File: src/rtl/mvm_pkg.sv
// Shared defaults, FSM state encoding and a small popcount helper for the
// sparse matrix-vector scheduler.
package mvm_pkg;
    localparam int N_DEF       = 4;
    localparam int M_DEF       = 4;
    localparam int W_DEF       = 8;
    localparam int MAC_LAT_DEF = 2;

    typedef enum logic [2:0] {LOAD, CLR, ISSUE, WAIT, OUT} state_t;

    function automatic int unsigned popcount(input logic [63:0] v);
        int unsigned c;
        c = 0;
        for (int i = 0; i < 64; i++) c = c + 32'(v[i]);
        return c;
    endfunction
endpackage

File: src/rtl/mvm_sched_if.sv
// Load / MAC-issue / row-result handshakes plus status of the scheduler.
interface mvm_sched_if
    import mvm_pkg::*;
#(
    parameter int N = N_DEF,
    parameter int M = M_DEF,
    parameter int W = W_DEF
) ();
    localparam int AW = $clog2(M * N);
    localparam int RW = (M > 1) ? $clog2(M) : 1;
    localparam int NW = $clog2(N) + 1;

    logic                 in_valid;
    logic                 in_ready;
    logic signed [W-1:0]  in_data;
    logic                 mac_valid;
    logic                 mac_ready;
    logic [AW-1:0]        w_addr;
    logic signed [W-1:0]  mac_x;
    logic                 acc_clr;
    logic                 out_valid;
    logic                 out_ready;
    logic [RW-1:0]        out_row;
    logic                 busy;
    logic [NW-1:0]        nnz;
    logic                 done;

    modport master (
        input  in_valid, in_data, mac_ready, out_ready,
        output in_ready, mac_valid, w_addr, mac_x, acc_clr,
               out_valid, out_row, busy, nnz, done
    );
    modport slave (
        output in_valid, in_data, mac_ready, out_ready,
        input  in_ready, mac_valid, w_addr, mac_x, acc_clr,
               out_valid, out_row, busy, nnz, done
    );
endinterface

File: src/rtl/mvm_nz_find.sv
// Combinational finder: lowest set mask bit at or above (incl) / strictly
// above (!incl) the start index.
module mvm_nz_find #(
    parameter int N  = 4,
    parameter int IW = (N > 1) ? $clog2(N) : 1
) (
    input  logic [N-1:0]  mask,
    input  logic [IW-1:0] start,
    input  logic          incl,
    output logic [IW-1:0] idx,
    output logic          found
);
    always_comb begin
        idx   = '0;
        found = 1'b0;
        // descending scan so the lowest qualifying bit wins
        for (int i = N - 1; i >= 0; i--) begin
            if (mask[i] && (incl ? (i >= int'(start)) : (i > int'(start)))) begin
                idx   = IW'(i);
                found = 1'b1;
            end
        end
    end
endmodule

File: src/rtl/mvm_sched.sv
// Sparse MVM scheduler: loads a vector, then per matrix row clears the
// accumulator, issues only nonzero columns, waits out the MAC latency, reports.
module mvm_sched
    import mvm_pkg::*;
#(
    parameter int N       = N_DEF,
    parameter int M       = M_DEF,
    parameter int W       = W_DEF,
    parameter int MAC_LAT = MAC_LAT_DEF
) (
    input logic         clk,
    input logic         rst,
    mvm_sched_if.master bus
);
    localparam int IW = (N > 1) ? $clog2(N) : 1;
    localparam int RW = (M > 1) ? $clog2(M) : 1;
    localparam int NW = $clog2(N) + 1;
    localparam int CW = $clog2(MAC_LAT + 1);

    state_t               state;
    logic [IW-1:0]        idx;
    logic [IW-1:0]        col;
    logic [RW-1:0]        row;
    logic [N-1:0]         mask;
    logic [N-1:0]         mask_ld;
    logic [N-1:0][W-1:0]  x;
    logic [NW-1:0]        nnz;
    logic [CW-1:0]        cnt;
    logic                 done_r;
    logic [IW-1:0]        find_start;
    logic [IW-1:0]        nz_idx;
    logic                 nz_found;

    // mask including the element being accepted this cycle
    always_comb begin
        mask_ld      = mask;
        mask_ld[idx] = (bus.in_data != '0);
    end

    assign find_start = (state == CLR) ? '0 : col;

    mvm_nz_find #(.N(N), .IW(IW)) u_find (
        .mask  (mask),
        .start (find_start),
        .incl  (state == CLR),
        .idx   (nz_idx),
        .found (nz_found)
    );

    always_ff @(posedge clk) begin
        if (rst) begin
            state  <= LOAD;
            idx    <= '0;
            col    <= '0;
            row    <= '0;
            mask   <= '0;
            x      <= '0;
            nnz    <= '0;
            cnt    <= '0;
            done_r <= 1'b0;
        end else begin
            done_r <= 1'b0;
            case (state)
                LOAD: if (bus.in_valid) begin
                    x[idx] <= bus.in_data;
                    mask   <= mask_ld;
                    idx    <= idx + 1'b1;
                    if (idx == IW'(N - 1)) begin
                        nnz   <= NW'(popcount(64'(mask_ld)));
                        row   <= '0;
                        state <= CLR;
                    end
                end
                CLR: begin
                    col   <= nz_found ? nz_idx : '0;
                    state <= nz_found ? ISSUE : OUT;
                end
                ISSUE: if (bus.mac_ready) begin
                    if (nz_found) begin
                        col <= nz_idx;
                    end else begin
                        cnt   <= CW'(MAC_LAT);
                        state <= WAIT;
                    end
                end
                WAIT: begin
                    if (cnt == CW'(1)) state <= OUT;
                    else               cnt   <= cnt - 1'b1;
                end
                OUT: if (bus.out_ready) begin
                    if (row == RW'(M - 1)) begin
                        state  <= LOAD;
                        idx    <= '0;
                        done_r <= 1'b1;
                    end else begin
                        row   <= row + 1'b1;
                        state <= CLR;
                    end
                end
                default: state <= LOAD;
            endcase
        end
    end

    assign bus.in_ready  = (state == LOAD);
    assign bus.busy      = (state != LOAD);
    assign bus.acc_clr   = (state == CLR);
    assign bus.mac_valid = (state == ISSUE);
    assign bus.out_valid = (state == OUT);
    assign bus.w_addr    = {row, col};
    assign bus.mac_x     = x[col];
    assign bus.out_row   = row;
    assign bus.nnz       = nnz;
    assign bus.done      = done_r;
endmodule

File: src/flat_wrapper.sv
// flat-port wrapper written by rule: the top's interface ports become plain ports
module mvm_sched_flat import mvm_pkg::*;
#(
    parameter int N       = N_DEF,
    parameter int M       = M_DEF,
    parameter int W       = W_DEF,
    parameter int MAC_LAT = MAC_LAT_DEF
)
  (clk, rst, bus_in_valid, bus_in_data, bus_mac_ready, bus_out_ready, bus_in_ready, bus_mac_valid, bus_w_addr, bus_mac_x, bus_acc_clr, bus_out_valid, bus_out_row, bus_busy, bus_nnz, bus_done);
  mvm_sched_if #(.N(N), .M(M), .W(W)) bus_i ();
  input logic clk;
  input logic rst;
  input wire logic [$bits(bus_i.in_valid)-1:0] bus_in_valid;
  input wire logic [$bits(bus_i.in_data)-1:0] bus_in_data;
  input wire logic [$bits(bus_i.mac_ready)-1:0] bus_mac_ready;
  input wire logic [$bits(bus_i.out_ready)-1:0] bus_out_ready;
  output wire logic [$bits(bus_i.in_ready)-1:0] bus_in_ready;
  output wire logic [$bits(bus_i.mac_valid)-1:0] bus_mac_valid;
  output wire logic [$bits(bus_i.w_addr)-1:0] bus_w_addr;
  output wire logic [$bits(bus_i.mac_x)-1:0] bus_mac_x;
  output wire logic [$bits(bus_i.acc_clr)-1:0] bus_acc_clr;
  output wire logic [$bits(bus_i.out_valid)-1:0] bus_out_valid;
  output wire logic [$bits(bus_i.out_row)-1:0] bus_out_row;
  output wire logic [$bits(bus_i.busy)-1:0] bus_busy;
  output wire logic [$bits(bus_i.nnz)-1:0] bus_nnz;
  output wire logic [$bits(bus_i.done)-1:0] bus_done;
  assign bus_i.in_valid = bus_in_valid;
  assign bus_i.in_data = bus_in_data;
  assign bus_i.mac_ready = bus_mac_ready;
  assign bus_i.out_ready = bus_out_ready;
  assign bus_in_ready = bus_i.in_ready;
  assign bus_mac_valid = bus_i.mac_valid;
  assign bus_w_addr = bus_i.w_addr;
  assign bus_mac_x = bus_i.mac_x;
  assign bus_acc_clr = bus_i.acc_clr;
  assign bus_out_valid = bus_i.out_valid;
  assign bus_out_row = bus_i.out_row;
  assign bus_busy = bus_i.busy;
  assign bus_nnz = bus_i.nnz;
  assign bus_done = bus_i.done;
  mvm_sched #(.N(N), .M(M), .W(W), .MAC_LAT(MAC_LAT)) u_core (.clk(clk), .rst(rst), .bus(bus_i));
endmodule
File: config.mk
export PLATFORM = ihp-sg13g2
export DESIGN_NAME = mvm_sched_flat
export DESIGN_NICKNAME = d
export VERILOG_FILES = /design/src/rtl/mvm_pkg.sv /design/src/rtl/mvm_sched_if.sv /design/src/rtl/mvm_nz_find.sv /design/src/rtl/mvm_sched.sv /design/src/flat_wrapper.sv
export SDC_FILE = /design/constraint.sdc
export NUM_CORES = 1
export LEC_CHECK = 0
export BUFFER_PORTS_ARGS = -buffer_cell sg13g2_buf_2
export CAP_MARGIN = 5
export CORE_UTILIZATION = 37
export CTS_CLUSTER_SIZE = 4
export DETAILED_ROUTE_END_ITERATION = 10
export GPL_ROUTABILITY_DRIVEN = 0
export PLACE_DENSITY = 0.64
export SLEW_MARGIN = 0
export SYNTH_ARGS = -nofsm -noshare
export SYNTH_HDL_FRONTEND = slang
export SYNTH_HIERARCHICAL = 1
export SYNTH_SLANG_ARGS = --single-unit
File: constraint.sdc
create_clock -name clk -period 1.72 [get_ports clk]
set_input_delay 0.172 -clock clk [delete_from_list [all_inputs] [get_ports clk]]
set_output_delay 0.172 -clock clk [all_outputs]
set_load 0.02 [all_outputs]
File: ihp-sg13g2_excerpts/config.mk
# Some lines of ihp-sg13g2/config.mk
# A value set with ?= is a default, which the design's own settings replace.
export DONT_USE_CELLS += \
sg13g2_lgcp_1 \
sg13g2_sighold \
sg13g2_slgcp_1 \
sg13g2_dfrbp_2
export CORE_MARGIN ?= 17.5
export PLACE_DENSITY ?= 0.65
export MIN_ROUTING_LAYER    ?= Metal2
export MAX_ROUTING_LAYER    ?= Metal5
File: ihp-sg13g2_excerpts/tech.lef
# Some lines of ihp-sg13g2/lef/sg13g2_tech.lef
LAYER Metal1
  TYPE ROUTING ;
  DIRECTION HORIZONTAL ;
  PITCH 0.42 ;
  WIDTH 0.16 ;
END Metal1
LAYER Metal2
  TYPE ROUTING ;
  DIRECTION VERTICAL ;
  PITCH 0.48 ;
  WIDTH 0.20 ;
END Metal2
LAYER Metal3
  TYPE ROUTING ;
  DIRECTION HORIZONTAL ;
  PITCH 0.42 ;
  WIDTH 0.20 ;
END Metal3
LAYER Metal4
  TYPE ROUTING ;
  DIRECTION VERTICAL ;
  PITCH 0.48 ;
  WIDTH 0.20 ;
END Metal4
LAYER Metal5
  TYPE ROUTING ;
  DIRECTION HORIZONTAL ;
  PITCH 0.42 ;
  WIDTH 0.20 ;
END Metal5
# Some lines of ihp-sg13g2/lef/sg13g2_stdcell.lef
SITE CoreSite
  CLASS CORE ;
  SIZE 0.48 BY 3.78 ;
END CoreSite
File: ihp-sg13g2_excerpts/setRC.tcl
# Some lines of ihp-sg13g2/setRC.tcl
# Resistance in kohm and capacitance in pF, per um of wire. Final timing uses extracted values instead.
set_layer_rc -layer Metal2 -resistance 2.53519E-03 -capacitance 1.69121E-04
set_layer_rc -layer Metal3 -resistance 1.54329E-03 -capacitance 1.82832E-04
set_layer_rc -layer Metal4 -resistance 6.31424E-04 -capacitance 1.66454E-04
set_layer_rc -layer Metal5 -resistance 6.84051E-04 -capacitance 8.57431E-05
set_wire_rc -signal -resistance 2.07259E-03 -capacitance 1.73072E-04
set_wire_rc -clock -resistance 2.48603E-03 -capacitance 1.44812E-04
File: ihp-sg13g2_excerpts/cells.lib
/* An excerpt, not the whole library; the values are those that the flow read. Cells: for some kinds
   of gate, the type with the most total area after synthesis (run 1). It also covers part of the
   worst setup path after layout (run 1). Delay tables are given for some arcs of that path. Further
   tables are examples, with their first few index points only. Other cells, attributes and tables
   are omitted. */
/* ihp-sg13g2/lib/sg13g2_stdcell_typ_1p20V_25C.lib */
library (sg13g2_stdcell_typ_1p20V_25C) {
  delay_model : table_lookup;
  capacitive_load_unit (1,pf);
  leakage_power_unit : "1pW";
  time_unit : "1ns";
  voltage_unit : "1V";
  nom_temperature : 25;
  nom_voltage : 1.2;
  operating_conditions (sg13g2_stdcell_typ_1p20V_25C) {
    process : 1;
    temperature : 25;
    voltage : 1.2;
  }
  lu_table_template (TIMING_DELAY_7x7ds1) {
    variable_1 : input_net_transition;
    variable_2 : total_output_net_capacitance;
  }
  power_lut_template (passive_POWER_7x1ds1) {
    variable_1 : input_transition_time;
  }
  cell (sg13g2_a21oi_1) {
    area : 9.072;
    cell_leakage_power : 114.477;
    pin (Y) {
      direction : "output";
      function : "!((A1*A2)+B1)";
      max_capacitance : 0.3;
    }
    pin (A1) {
      direction : "input";
      capacitance : 0.00301392;
    }
    pin (A2) {
      direction : "input";
      capacitance : 0.00304949;
    }
    pin (B1) {
      direction : "input";
      capacitance : 0.00287829;
    }
  }
  cell (sg13g2_dfrbpq_1) {
    area : 48.9888;
    cell_leakage_power : 510.516;
    pin (Q) {
      direction : "output";
      function : "IQ";
      max_capacitance : 0.3;
    }
    pin (CLK) {
      direction : "input";
      capacitance : 0.00276968;
      internal_power () {
        rise_power (passive_POWER_7x1ds1) {
          index_1 ("0.0186, 0.0966");
          values ( \
            "0.0110468, 0.0106605" \
          );
        }
      }
    }
    pin (D) {
      direction : "input";
      capacitance : 0.00141962;
    }
    pin (RESET_B) {
      direction : "input";
      capacitance : 0.00508666;
    }
    ff (IQ,IQN) {
      clear : "RESET_B'";
      clocked_on : "CLK";
      next_state : "D";
    }
  }
  cell (sg13g2_mux4_1) {
    area : 38.1024;
    cell_leakage_power : 464.975;
    pin (X) {
      direction : "output";
      function : "(A0*(!S0*!S1))+(A1*(S0*!S1))+(A2*(!S0*S1))+(A3*(S0*S1))";
      max_capacitance : 0.3;
    }
    pin (A0) {
      direction : "input";
      capacitance : 0.0027824;
    }
    pin (A1) {
      direction : "input";
      capacitance : 0.00275974;
    }
    pin (A2) {
      direction : "input";
      capacitance : 0.00278105;
    }
    pin (A3) {
      direction : "input";
      capacitance : 0.00284281;
    }
    pin (S0) {
      direction : "input";
      capacitance : 0.00824878;
    }
    pin (S1) {
      direction : "input";
      capacitance : 0.00501805;
    }
  }
  cell (sg13g2_nand2_1) {
    area : 7.2576;
    cell_leakage_power : 81.2456;
    pin (Y) {
      direction : "output";
      function : "!(A*B)";
      max_capacitance : 0.3;
    }
    pin (A) {
      direction : "input";
      capacitance : 0.00288593;
    }
    pin (B) {
      direction : "input";
      capacitance : 0.00297812;
    }
  }
  cell (sg13g2_nor2b_1) {
    area : 9.072;
    pin (Y) {
      direction : "output";
      function : "!(A+!B_N)";
      max_capacitance : 0.3;
      timing () {
        related_pin : "A";
        timing_sense : negative_unate;
        timing_type : combinational;
        cell_fall (TIMING_DELAY_7x7ds1) {
          index_1 ("0.0186, 0.0966, 0.174, 0.3294, 0.6408, 1.263, 2.5074");
          index_2 ("0.001, 0.0234, 0.039, 0.0648, 0.108, 0.18, 0.3");
          values ( \
            "0.0218649, 0.0737125, 0.108211, 0.165156, 0.260477, 0.419347, 0.684112", \
            "0.0430792, 0.119788, 0.157283, 0.215415, 0.310776, 0.469645, 0.734273", \
            "0.0544813, 0.15415, 0.198173, 0.261727, 0.359744, 0.518857, 0.783385", \
            "0.0687593, 0.205549, 0.262289, 0.339516, 0.449647, 0.615229, 0.880707", \
            "0.0872191, 0.280762, 0.358065, 0.460062, 0.597672, 0.79008, 1.07372", \
            "0.108967, 0.384378, 0.495463, 0.635317, 0.822715, 1.06855, 1.40809", \
            "0.130693, 0.515384, 0.677396, 0.882971, 1.1426, 1.48354, 1.92662" \
          );
        }
      }
    }
    pin (A) {
      direction : "input";
      capacitance : 0.00292348;
    }
    pin (B_N) {
      direction : "input";
      capacitance : 0.00226593;
    }
  }
  cell (sg13g2_o21ai_1) {
    area : 9.072;
    pin (Y) {
      direction : "output";
      function : "!((A1+A2)*B1)";
      max_capacitance : 0.3;
      timing () {
        related_pin : "A2";
        timing_sense : negative_unate;
        timing_type : combinational;
        cell_fall (TIMING_DELAY_7x7ds1) {
          index_1 ("0.0186, 0.0966, 0.174, 0.3294, 0.6408, 1.263, 2.5074");
          index_2 ("0.001, 0.0234, 0.039, 0.0648, 0.108, 0.18, 0.3");
          values ( \
            "0.0393224, 0.133673, 0.19786, 0.304057, 0.481726, 0.777599, 1.27088", \
            "0.0625656, 0.168741, 0.233757, 0.340186, 0.518086, 0.81456, 1.30742", \
            "0.0752713, 0.197652, 0.26575, 0.373535, 0.551716, 0.848064, 1.34173", \
            "0.0903018, 0.244209, 0.320506, 0.435625, 0.617644, 0.914489, 1.40805", \
            "0.105905, 0.314431, 0.408094, 0.540585, 0.739224, 1.04678, 1.54334", \
            "0.119384, 0.412472, 0.536391, 0.703169, 0.938571, 1.28172, 1.80436", \
            "0.127418, 0.532428, 0.707497, 0.935265, 1.23622, 1.65535, 2.25106" \
          );
        }
      }
    }
    pin (A1) {
      direction : "input";
      capacitance : 0.00337155;
    }
    pin (A2) {
      direction : "input";
      capacitance : 0.0033406;
    }
    pin (B1) {
      direction : "input";
      capacitance : 0.00320963;
    }
  }
}
# ---- Word-level counts from Yosys, hierarchy flattened
# Cells that the tools add are included.
dict set report op_classes {
  magnitude_cmp 9
  bitwise 2
  n_reduce_logical 19
  n_mux 48
  n_shift 0
  multipliers 0
  eq_ne 17
  addsub 6
  n_div 0
}
# operator count
set op_table {}
lappend op_table {{$mux 2} 18}
lappend op_table {{$bwmux 32} 1}
lappend op_table {{$mux 3} 7}
lappend op_table {{$bmux 8 s2} 1}
lappend op_table {{$demux 8 s2} 1}
lappend op_table {{$mux 8} 2}
lappend op_table {{$pmux 2 s2} 4}
lappend op_table {{$pmux 3 s5} 1}
lappend op_table {{$ne 2x2->1 const B} 6}
lappend op_table {{$mux 1} 11}
lappend op_table {{$ne 2x1->1 const B} 4}
lappend op_table {{$reduce_and 4->1} 2}
lappend op_table {{$reduce_bool 8->1} 1}
lappend op_table {{$add 3x1->3} 2}
lappend op_table {{$eq 3x2->1 const B} 2}
lappend op_table {{$lt 2x3->1 const B} 2}
lappend op_table {{$reduce_and 3->1} 2}
lappend op_table {{$reduce_and 6->1} 1}
lappend op_table {{$reduce_bool 2->1} 3}
lappend op_table {{$logic_and 1x1->1} 5}
lappend op_table {{$reduce_and 5->1} 1}
lappend op_table {{$add 2x1->2 const B} 2}
lappend op_table {{$bwmux 4} 1}
lappend op_table {{$eq 2x2->1 const B} 2}
lappend op_table {{16 further kinds} 19}
dict set report totals {
  latchBits 0
  register_bits 51
  n_memories 0
  in_bits 13
  wordCells 113
  rom_bits 0
  mem_bits_rw 0
  out_inout_bits 23
}

# ---- Longest topological paths before layout
# Gate-level depths: netlist (run 1).
dict set report depth {
  word_depth 12
  ltp_mapped 11
  ltp_nobuf 11
}

# ---- Cells and area by module
# The synthesis (run 1) kept the hierarchy.
# module instances seq_area_each_um2 area_per_inst_um2 cells_each
set modules_own_cells {}
lappend modules_own_cells {mvm_sched 1 2498.4 5092.9 317}
lappend modules_own_cells {mvm_nz_find 1 0.0 235.8 25}

# ---- Least setup slack after synthesis (run 1)
# OpenSTA, ideal clock, no wires.
dict set report synth_timing {
  path_kind {reg2reg}
  from {reg u_core.state[0]}
  to {reg u_core.col[0]}
  path_stages_with_launch 11
  setup_ps 126
  t_arrival_ps 1755
  path_slack_ps -161
  required_time_ps 1594
  cell_sequence {dfrbpq_1 > nor2b_1 > nor2b_1 > nor2b_1 > nor2b_1 > a221oi_1 > a21o_1 > a21oi_1 > a21oi_1 > nand3b_1 > a21oi_1}
}
dict set report synth_between {
  elab_cells_between_ends 33
}
# item line_no
set synth_rtl {}
lappend synth_rtl {{start, declared} mvm_sched.sv:20} ;# state_t state;
lappend synth_rtl {{start signal, assigned} mvm_sched.sv:76} ;# state <= nz_found ? ISSUE : OUT;
lappend synth_rtl {{$eq 3x1->1 *} --}
lappend synth_rtl {{named net bus_acc_clr} flat_wrapper.sv:21} ;# output wire logic [$bits(bus_i.acc_clr)-1:0] bus_acc_clr;
lappend synth_rtl {{$mux 2 *} mvm_sched.sv:40} ;# assign find_start = (state == CLR) ? '0 : col;
lappend synth_rtl {{named net u_core.find_start[1]} mvm_sched.sv:30} ;# logic [IW-1:0] find_start;
lappend synth_rtl {{$gt 2x2->1} mvm_nz_find.sv:18} ;# if (mask[i] && (incl ? (i >= int'(start)) : (i > int'(start)))) begin
lappend synth_rtl {{$mux 1} mvm_nz_find.sv:18}
lappend synth_rtl {{$logic_and 1x1->1} mvm_nz_find.sv:18}
lappend synth_rtl {{$mux 1 (3 in series)} mvm_nz_find.sv:18}
lappend synth_rtl {{$mux 1 *} mvm_nz_find.sv:18}
lappend synth_rtl {{named net u_core.nz_found} mvm_sched.sv:32} ;# logic nz_found;
lappend synth_rtl {{$mux 2 or $ne 2x1->1 (tied branches)} --}
lappend synth_rtl {{$pmux 2 s2 or $reduce_and 3->1 (tied branches)} --}
lappend synth_rtl {{end signal, assigned} mvm_sched.sv:75} ;# col <= nz_found ? nz_idx : '0;
lappend synth_rtl {{end signal, assigned} mvm_sched.sv:80} ;# col <= nz_idx;
lappend synth_rtl {{end, declared} mvm_sched.sv:22} ;# logic [IW-1:0] col;
# Mark *: on every way through the listed nets, which the timed path passes. The rest lies on a longest branch. The select of a mux whose other input is x is not followed.
# A chain may end at the register's enable or synchronous reset.

# ---- Worst setup path in the final report (run 1)
dict set report layout_timing {
  from {reg u_core.state[0]}
  to {reg u_core.state[2]}
}
dict set report layout_between {
  elab_chain_len 11
  elab_cells_between_ends 33
}
# item line_no
set layout_rtl {}
lappend layout_rtl {{$eq 3x1->1 *} mvm_sched.sv:40}
lappend layout_rtl {{$mux 2 *} mvm_sched.sv:40}
lappend layout_rtl {{named net u_core.find_start[0]} mvm_sched.sv:30}
lappend layout_rtl {{$gt 2x2->1} mvm_nz_find.sv:18}
lappend layout_rtl {{$mux 1} mvm_nz_find.sv:18}
lappend layout_rtl {{$logic_and 1x1->1} mvm_nz_find.sv:18}
lappend layout_rtl {{$mux 1 (3 in series)} mvm_nz_find.sv:18}
lappend layout_rtl {{$mux 1 *} mvm_nz_find.sv:18}
lappend layout_rtl {{named net u_core.nz_found} mvm_sched.sv:32}
lappend layout_rtl {{$mux 3 or $ne 2x2->1 (tied branches)} --}
lappend layout_rtl {{$pmux 3 s5 or $reduce_and 6->1 (tied branches)} --}
# Mark *: on every way through the listed nets, which the timed path passes. The rest lies on a longest branch.

# ---- Cells and area after synthesis (run 1), for the excerpt's cell types
# cell count area_um2
set synth_cells_by_type {}
lappend synth_cells_by_type {dfrbpq_1 51 2498.4}
lappend synth_cells_by_type {nand2_1 74 537.1}
lappend synth_cells_by_type {a21oi_1 52 471.7}
lappend synth_cells_by_type {mux4_1 8 304.8}
lappend synth_cells_by_type {o21ai_1 13 117.9}
lappend synth_cells_by_type {nor2b_1 11 99.8}
lappend synth_cells_by_type {{types not in the excerpt (30)} 133 1299.0}
lappend synth_cells_by_type {{all cells} 342 5328.8}

# ---- Worst setup path after layout (run 1), arc by arc
# Extracted parasitics: loads include the wires, and delays are computed at the effective capacitance, not at the whole load.
dict set report layout_launch {
  path_kind {reg2reg}
  launch_clock_arrival_ns 0.2305
}
# cell pins edge_in_out wire_delay_in_ns in_slew_ns fanout load_cap_pF cell_delay_ns
set layout_arcs {}
lappend layout_arcs {dfrbpq_1 {CLK -> Q} {rise -> fall} 0.0000 0.0506 2 0.0056 0.1811}
lappend layout_arcs {nor2b_1 {B_N -> Y} {fall -> fall} 0.0000 0.0268 2 0.0055 0.0734}
lappend layout_arcs {nor2b_2 {B_N -> Y} {fall -> fall} 0.0000 0.0306 3 0.0135 0.0920}
lappend layout_arcs {nor2b_2 {A -> Y} {fall -> rise} 0.0001 0.0375 7 0.0278 0.1175}
lappend layout_arcs {nor2b_2 {B_N -> Y} {rise -> rise} 0.0002 0.1299 2 0.0107 0.1563}
lappend layout_arcs {o21ai_1 {A2 -> Y} {rise -> fall} 0.0001 0.0669 2 0.0089 0.0896}
lappend layout_arcs {a21o_1 {A2 -> X} {fall -> fall} 0.0001 0.0711 4 0.0158 0.1644}
lappend layout_arcs {nor2_1 {A -> Y} {fall -> rise} 0.0001 0.0648 2 0.0071 0.0928}
lappend layout_arcs {nor2b_1 {A -> Y} {rise -> fall} 0.0000 0.0776 2 0.0117 0.0717}
lappend layout_arcs {nor4_1 {C -> Y} {fall -> rise} 0.0001 0.0532 2 0.0090 0.2039}
lappend layout_arcs {nand3_1 {C -> Y} {rise -> fall} 0.0001 0.2121 1 0.0036 0.1240}
lappend layout_arcs {a21oi_1 {A2 -> Y} {fall -> rise} 0.0000 0.0696 1 0.0027 0.0838}
dict set report layout_capture {
  t_arrival_ns 1.6820
  required_time_ns 1.8279
  path_slack_ns 0.1460
}

==> flow_summary.toml, run 1 <==
[outcome]
status = "complete, no violations"

[floorplanning]
core_um2 = 14010
rows = 31
die_height_um = 155.0
tap_cells = 0
die_width_um = 155.0
start_util = 0.3805
dieArea_um2 = 24030
io-pin-count = 36

[worst_setup_path]
critical_path_arrival_ps = 1680
reg2reg_to = "u_core/state[2]"
critPathSlowestCell = "nor4_1"
cp_num_buf_inv = 0
r2r_cells = 11
critPathLaunch = "u_core/state[0]"
r2r-start = "u_core/state[0]"
crit_required_ps = 1830
worstPathCellList = "nor2b_1 > nor2b_2 > nor2b_2 > nor2b_2 > o21ai_1 > a21o_1 > nor2_1 > nor2b_1 > nor4_1 > nand3_1 > a21oi_1"
cp_max_fo = 7
worstSetupStartpointType = "register"
cp-end-kind = "register"
worst_path_largest_cell_delay_ps = 200
path_common_cell = "nor2b_2"
cp.depth = 11
r2r_slack_ps = 150
crit_family = "simple AND/OR/NAND/NOR gates"
crit_type = "register to register"

[global_routing]
grt-ovfl-total = 0
grt_use_total = 0.06038
grt_pass1_vias = 2594
antenna_found_initial = 0
grt_max_degree = 9
grt_first_pass_wirelength_um = 16630

[sta]
min_period_over_period = 0.9151
fin_ws_ps = 146.0
worstMarginPinSlew_ps = 455.6
slew_viol_final = 0
max_freq_ghz = 0.6353
finalClockSkew_ps = 11.70
drv_fanout = 0
hold_ws_ps = 116.3
setup_viol = 0
relSlewSlack = 0.8183
fin_crit_ps = 1574
setup-tns-final_ps = 0
hold_viol_final = 0
grt_setup_unrepaired = "false"

[clock_network]
cts_made_buffers = 9
htree_levels = 3
clock_latency_ps = 240
clk_path_buf_depth = 2
cts.sinks = 51
clkTransAtPathRegs_ps = 50
hold_buffers = 0
cts_tree = "built"
cts_root_buffer = "buf_4"
post-cts-setup-buffers = 0

[placement]
place_area_um2 = 6091
dp_slack_ps = 90.03
dp_hpwl_um = 7820
io_buffers = 35

[routing]
drc = 0
ant_nets = 0
drt_iter0_markers = 142
vias_per_cell = 5.863
wire_per_inst_um = 22.88
vias = 2656
drt_first_pass_iters = 4
wl_um = 10360

[cells_and_area]
final_nets = 463
multi_input_area_um2 = 2622
fill_cells = 888
final_cell_mix = "nand2_1 (74), a21oi_1 (52), dfrbpq_1 (51), tiehi (51), buf_2 (37)"
finish.instance_area_um2 = 6256
ff_latch_area_um2 = 2498
diodes = 0
area_growth_pct = 17.40
drive_gt1_frac = 0.1302
final_common_cell = "nand2_1"

[power_and_ir_drop]
vdd_drop_max_uv = 5960
power_density_nw_per_um2 = 368.2
finalPower_w = 0.002304
p_leak_nw = 498.8

[flow_run]
max_cap_viol_count = 0

[hold_path]
hold_path.startpoint = "bus_out_ready"
hold_path_end = "u_core/bus.done"
min_path_cells = 3
min_path_type = "input pin to register"

[synthesis]
ys_seq_elements = 51
syn_area_per_cell_um2 = 15.58
synthFlopType = "dfrbpq_1"
synth_area_um2 = 5329
yosysSeqAreaShare = 0.4689
ys_types = 36
synth_top_cell_area_share = 0.4689
syn-instance-count = 342
ys_top_cells_by_area = "dfrbpq_1 (47%), nand2_1 (10%), a21oi_1 (8.9%)"
yosys_warnings = 5
yosysTopAreaCell = "dfrbpq_1"
tightest hold or removal path: stages:
cell and delay, ps:
buf_2 60, inv_1 40, nor4_1 40
stage by stage:
| step | instances | util |
|---|---|---|
| global placement | 439 | 0.4349 |
| CTS | 453 | 0.4462 |
| finish | 453 | 0.4467 |
| detailed placement | 439 | 0.4349 |
| global route | 453 | 0.4467 |
| floorplan | 392 | - |
cell usage after synthesis (3+ instances only):
cell type and number:
a21oi_1 52, nand3_1 5, or4_1 3, a221oi_1 4
and2_1 4, buf_1 14, inv_1 14, nor2_2 3
or2_1 3, nand2_1 74, o21ai_1 13, nor4_1 6
a22oi_1 3, dfrbpq_1 51, nor3_1 4, nor2_1 24
mux2_1 5, mux4_1 8, and3_1 3, nand2b_1 14
nor2b_1 11, nand3b_1 5
state kept, by name, indices dropped and copies added, names as in the netlist:
name / cells
u_core/bus.done: 1
u_core/bus.out_row: 2
u_core/bus.nnz: 3
u_core/idx: 2
u_core/x: 32
u_core/col: 2
u_core/state: 3
u_core/cnt: 2
u_core/mask: 4
report_power, final:
group          internal [W]  switching, W
sequential          0.00163     0.0000178
combinational     0.0000663      0.000108
clock              0.000202      0.000275
total               0.00190      0.000401
cells by family (layout without fill, tap and decap cells):
logic type                after synthesis  count (layout)  share of synthesized area
and+or+nand+nor                       169             169                     0.2758
AOI/OAI and AO/OA                      74              74                     0.1324
DFF                                    51              51                     0.4689
buffers and inverters                  31              92                    0.03916
muxes                                  13              13                    0.07423
xor gates and xnor gates                3               3                   0.008172
other                                   1              51                   0.001362
how the worst max path moves through the flow:
stage                     slack [ps]              end
after floorplan                   30  u_core/state[2]
after global placement           180  u_core/state[2]
after detailed placement          90  u_core/state[2]
after CTS                         70  u_core/state[2]
after global routing               3  u_core/state[2]
final                            150  u_core/state[2]
what timing repair did:
item | in CTS | in global routing
hold endpoints to repair | 0 | 0
setup endpoints to repair | 0 | 3
gates resized for setup | 0 | 3
cell type report:
cell class              count  area share
multi-input cells         259      0.4191
flip-flops and latches     51      0.3994
repair buffers             63     0.08382
tie cells                  51     0.05916
clock buffers               9     0.02088
inverters                  15     0.01334
clock inverters             5    0.004350
per-layer routing:
layer,global-route usage,vias to the layer above,wire [um]
Metal3,0.09086,57,4401
Metal2,0.1572,1212,5576
Metal4,0.001334,2,377
Metal5,0,-,8
Metal1,-,1385,-
No activity file was read; power rests on OpenSTA's default activity.
==> run 2: changes to the inputs <==
--- a/config.mk
+++ b/config.mk
@@ -11,7 +11,7 @@
 export CTS_CLUSTER_SIZE = 4
 export DETAILED_ROUTE_END_ITERATION = 10
 export GPL_ROUTABILITY_DRIVEN = 0
-export PLACE_DENSITY = 0.64
+export PLACE_DENSITY = 0.62
 export SLEW_MARGIN = 0
 export SYNTH_ARGS = -nofsm -noshare
 export SYNTH_HDL_FRONTEND = slang
==> constraint.sdc (replaced) <==
create_clock -name clk -period 1.89 [get_ports clk]
set_input_delay 0.189 -clock clk [delete_from_list [all_inputs] [get_ports clk]]
set_output_delay 0.189 -clock clk [all_outputs]
set_load 0.02 [all_outputs]
==> run 2 against run 1 <==
Net effect: combinational power down 9%; core utilization about the same; critical path depth down 1; via count down 0.64%; die area unchanged; sequential share of layout area about the same; cell area about the same; non-clock buffer count down 2; register-to-register slack better by 90 ps; highest routed layer is now Metal4.
==> flow_summary.toml, run 2 (same netlist as run 1, synthesis figures left out) <==
[clock_network]
cts_made_buffers = 9
hold_buffers = 0
cts.sinks = 51
cts_tree = "built"
htree_levels = 3
clock_latency_ps = 240
clk_path_buf_depth = 2
clkTransAtPathRegs_ps = 50
cts_root_buffer = "buf_4"

[routing]
wl_metal2_um = 5383
ant_nets = 0
wl_um = 10390
routed-wl-metal4_um = 333
drc = 0
vias = 2639
drt_iter0_markers = 102
vias_per_cell = 5.851
drt_first_pass_iters = 4
wire_per_inst_um = 23.04
metal3_length_um = 4672

[global_routing]
grt_max_degree = 9
grt_pass1_vias = 2711
antenna_found_initial = 0
grt_use_total = 0.06122
grt_first_pass_wirelength_um = 17050
grt-ovfl-total = 0

[sta]
worstMarginPinSlew_ps = 513.1
hold_viol_final = 0
grt_setup_unrepaired = "false"
hold_ws_ps = 129.9
finalClockSkew_ps = 6.850
slew_viol_final = 0
relSlewSlack = 0.7954
setup-tns-final_ps = 0
drv_fanout = 0
fin_crit_ps = 1655
setup_viol = 0
min_period_over_period = 0.8754
max_freq_ghz = 0.6044

[hold_path]
hold_path.startpoint = "bus_out_ready"
min_path_type = "input pin to register"

[placement]
dp_hpwl_um = 7758
io_buffers = 35

[cells_and_area]
fin_util = 0.4466
largest_register_ffs = 32
fill_cells = 887
diodes = 0
multi_input_area_um2 = 2618
ff_latch_area_um2 = 2498
drive_gt1_frac = 0.1308
area_growth_pct = 17.36
final_common_cell = "nand2_1"
regMostFlops = "u_core/x"
final_cell_mix = "nand2_1 (74), a21oi_1 (52), dfrbpq_1 (51), tiehi (51), buf_2 (37)"
top_regs = "u_core/x x32, u_core/mask x4"
final_nets = 461

[worst_setup_path]
worstSetupStartpointType = "register"
cp_num_buf_inv = 1
worstPathCellList = "nor2b_1 > nor2b_1 > buf_2 > nand3b_1 > o21ai_1 > a21o_1 > a21oi_1 > a21oi_1 > nand3b_1 > a21oi_1"
critical_path_arrival_ps = 1760
path_common_cell = "a21oi_1"
cp_max_fo = 8
r2r-start = "u_core/state[0]"
critPathLaunch = "u_core/state[0]"
critPathSlowestCell = "nor2b_1"
crit_type = "register to register"
worst_path_largest_cell_delay_ps = 210
crit_required_ps = 2000
crit_family = "simple AND/OR/NAND/NOR gates"
cp-end-kind = "register"

[floorplanning]
dieArea_um2 = 24030
rows = 31
die_width_um = 155.0
core_um2 = 14010
tap_cells = 0
die_height_um = 155.0
start_util = 0.3805
io-pin-count = 36

[flow_run]
max_cap_viol_count = 0

[outcome]
status = "complete, no violations"

[power_and_ir_drop]
p_leak_nw = 500.0
power_density_nw_per_um2 = 335.4
vdd_drop_max_uv = 3728
## run 2: cell count changes in the layout (fill, tap and decap cells not counted), sizes merged
cell	delta
buf	-2
## run 2: final cells by class
cell class                 count  area share
clock buffer                   9     0.02089
clock inverter                 5    0.004352
inverter                      15     0.01334
multi-input combinational    259      0.4186
sequential                    51      0.3995
tie                           51     0.05918
timing repair buffer          61     0.08413
## run 2: final timing paths
path / slack [ps] / endpoint / cells after the start
min reg2reg: 300 / u_core/x[15] / 2
max reg2reg: 240 / u_core/col[1] / 10
max: 240 / u_core/col[1] / 10
min: 130 / u_core/bus.done / 3
## run 2: timing repair
action / CTS / global route
endpoints found under the setup margin: 0 / 2
resized for setup: 0 / 2
setup buffers: 0 / 0
## run 2: worst reg2reg max path: stages, from the launching register on
cell and delay (ps):
dfrbpq_1 190, nor2b_1 190, nor2b_1 210, buf_2 160, nand3b_1 130, o21ai_1 80
a21o_1 170, a21oi_1 80, a21oi_1 130, nand3b_1 120, a21oi_1 80
## run 2: where the power goes
part           internal [W]  switching, W  total (W)
Combinational     0.0000610     0.0000980   0.000159
Clock              0.000184      0.000252   0.000436
Sequential          0.00149     0.0000155    0.00150
## run 2: metal layers
metal | GRT usage | up-vias | part of all wire
Metal2 | 0.1505 | 1203 | 0.52
Metal5 | 0 | - | 0
Metal1 | - | 1385 | -
Metal4 | 0.001334 | 0 | 0.032
Metal3 | 0.09892 | 51 | 0.45
## run 2: stage by stage
stage | instances | cell area, um^2 | setup slack (ps) | power (W)
6_report | 451 | 6254 | 235.5 | 0.002098
5_1_grt | 451 | 6254 | 1.881 | 0.002178
4_1_cts | 451 | 6249 | 182.4 | 0.002115
3_5_place_dp | 437 | 6091 | 202.0 | 0.001683
3_3_place_gp | 437 | 6091 | 280.2 | 0.001681
2_1_floorplan | 392 | 5692 | 8.900 | 0.001624
==> run 3: changes to the inputs <==
--- a/config.mk
+++ b/config.mk
@@ -7,11 +7,13 @@
 export LEC_CHECK = 0
 export BUFFER_PORTS_ARGS = -buffer_cell sg13g2_buf_2
 export CAP_MARGIN = 5
+export CELL_PAD_IN_SITES_DETAIL_PLACEMENT = 0
+export CELL_PAD_IN_SITES_GLOBAL_PLACEMENT = 1
 export CORE_UTILIZATION = 37
 export CTS_CLUSTER_SIZE = 4
 export DETAILED_ROUTE_END_ITERATION = 10
 export GPL_ROUTABILITY_DRIVEN = 0
-export PLACE_DENSITY = 0.62
+export PLACE_DENSITY = 0.74
 export SLEW_MARGIN = 0
 export SYNTH_ARGS = -nofsm -noshare
 export SYNTH_HDL_FRONTEND = slang
==> run 3 against run 2 <==
Net effect: register-to-register slack worse by 40 ps; sequential power about the same; combinational power hardly changed; power is essentially flat; largest power group unchanged.
==> flow_summary.toml, run 3 (same netlist as run 1, synthesis figures left out) <==
[routing]
wire_per_inst_um = 23.35
drt_iter0_markers = 119
vias_per_cell = 5.616
vias = 2527
drt_first_pass_iters = 4
ant_nets = 0
wl_um = 10510
drc = 0

[sta]
grt_setup_unrepaired = "false"
fin_crit_ps = 1699
setup-tns-final_ps = 0
hold_viol_final = 0
slew_viol_final = 0
worstMarginPinSlew_ps = 615.4
relSlewSlack = 0.7546
finalClockSkew_ps = 7.022
setup_viol = 0
drv_fanout = 0
min_period_over_period = 0.8989
max_freq_ghz = 0.5886
hold_ws_ps = 121.9

[clock_network]
htree_levels = 3
clk_path_buf_depth = 2
clock_latency_ps = 240
cts_root_buffer = "buf_4"
clkTransAtPathRegs_ps = 50
cts_made_buffers = 9
hold_buffers = 0
cts.sinks = 51
cts_tree = "built"

[cells_and_area]
largest_register_ffs = 32
finalNonFillerCells = 450
drive_gt1_frac = 0.1311
final_common_cell = "nand2_1"
fill_cells = 887
regMostFlops = "u_core/x"
finish.instance_area_um2 = 6236
diodes = 0
top_regs = "u_core/x x32, u_core/mask x4"
final_cell_mix = "nand2_1 (74), a21oi_1 (52), dfrbpq_1 (51), tiehi (51), buf_2 (36)"
final_nets = 460
area_growth_pct = 17.02

[worst_setup_path]
crit_required_ps = 2010
crit_type = "register to register"
worstSetupStartpointType = "register"
cp-end-kind = "register"
cp_max_fo = 8
r2r_slack_ps = 190
critical_path_arrival_ps = 1820

[placement]
place_area_um2 = 6066
io_buffers = 35
post-place-cells = 436
dp_hpwl_um = 7911

[outcome]
status = "complete, no violations"

[global_routing]
antenna_found_initial = 0
grt_pass1_vias = 2630
grt_use_total = 0.06354
grt_first_pass_wirelength_um = 17190
grt_max_degree = 9
grt-ovfl-total = 0

[power_and_ir_drop]
p_leak_nw = 497.7
vdd_drop_max_uv = 8691
power_density_nw_per_um2 = 336.5

[floorplanning]
io-pin-count = 36
rows = 31
dieArea_um2 = 24030
core_um2 = 14010
die_height_um = 155.0
tap_cells = 0
start_util = 0.3805
die_width_um = 155.0

[hold_path]
min_path_type = "input pin to register"

[flow_run]
max_cap_viol_count = 0
-- run 3: cell types whose count changed in the layout (fill, tap and decap cells not counted), sizes merged --
cell,change
buf,-1
-- run 3: what timing repair did --
action	CTS	global route
resized for setup	0	4
endpoints found under the setup margin	0	6
endpoints found under the hold margin	0	0
setup buffers	0	0
-- run 3: worst max-delay path, stage by stage, from the launching register on --
cell and delay, ps:
dfrbpq_1 280, nor2b_2 90, nor2b_2 120, nor2b_2 120, nor2b_2 150, o21ai_1 90
a21o_1 170, nor2_1 90, nor2b_1 60, nor4_1 180, nand3_1 130, a21oi_1 90
-- run 3: final timing paths --
kind                        start         endpoint  depth (start not counted)
setup / recovery  u_core/state[2]  u_core/state[2]                         11
hold / removal      bus_out_ready  u_core/bus.done                          3
setup reg to reg  u_core/state[2]  u_core/state[2]                         11
hold reg to reg       u_core/x[9]      u_core/x[9]                          2
-- run 3: routing by layer --
metal | GRT usage | up-vias | wire length (um)
Metal1 | - | 1388 | -
Metal2 | 0.1678 | 1096 | 5896
Metal3 | 0.09481 | 43 | 4363
Metal4 | 0 | 0 | 249
Metal5 | 0 | - | 0
-- run 3: power breakdown --
part	switching, W	internal (W)
registers	0.0000143	0.00149
logic	0.0000990	0.0000603
clock network	0.000254	0.000184
-- run 3: stage by stage --
stage	utilization	power, W	setup WS, ps
2_1_floorplan	-	0.001624	8.900
3_3_place_gp	0.4331	0.001682	145.8
5_1_grt	0.4453	0.002177	17.87
6_report	0.4453	0.002099	191.1
3_5_place_dp	0.4331	0.001683	41.67
4_1_cts	0.4444	0.002115	22.35
-- run 3: layout make-up --
cell class	instances	area, um^2	area share
Inverter	15	83.46	0.01338
Sequential cell	51	2498	0.4006
Clock inverter	5	27.22	0.004364
Clock buffer	9	130.6	0.02095
Timing Repair Buffer	60	500.8	0.08030
Tie cell	51	370.1	0.05935
Multi-Input combinational cell	259	2625	0.4210
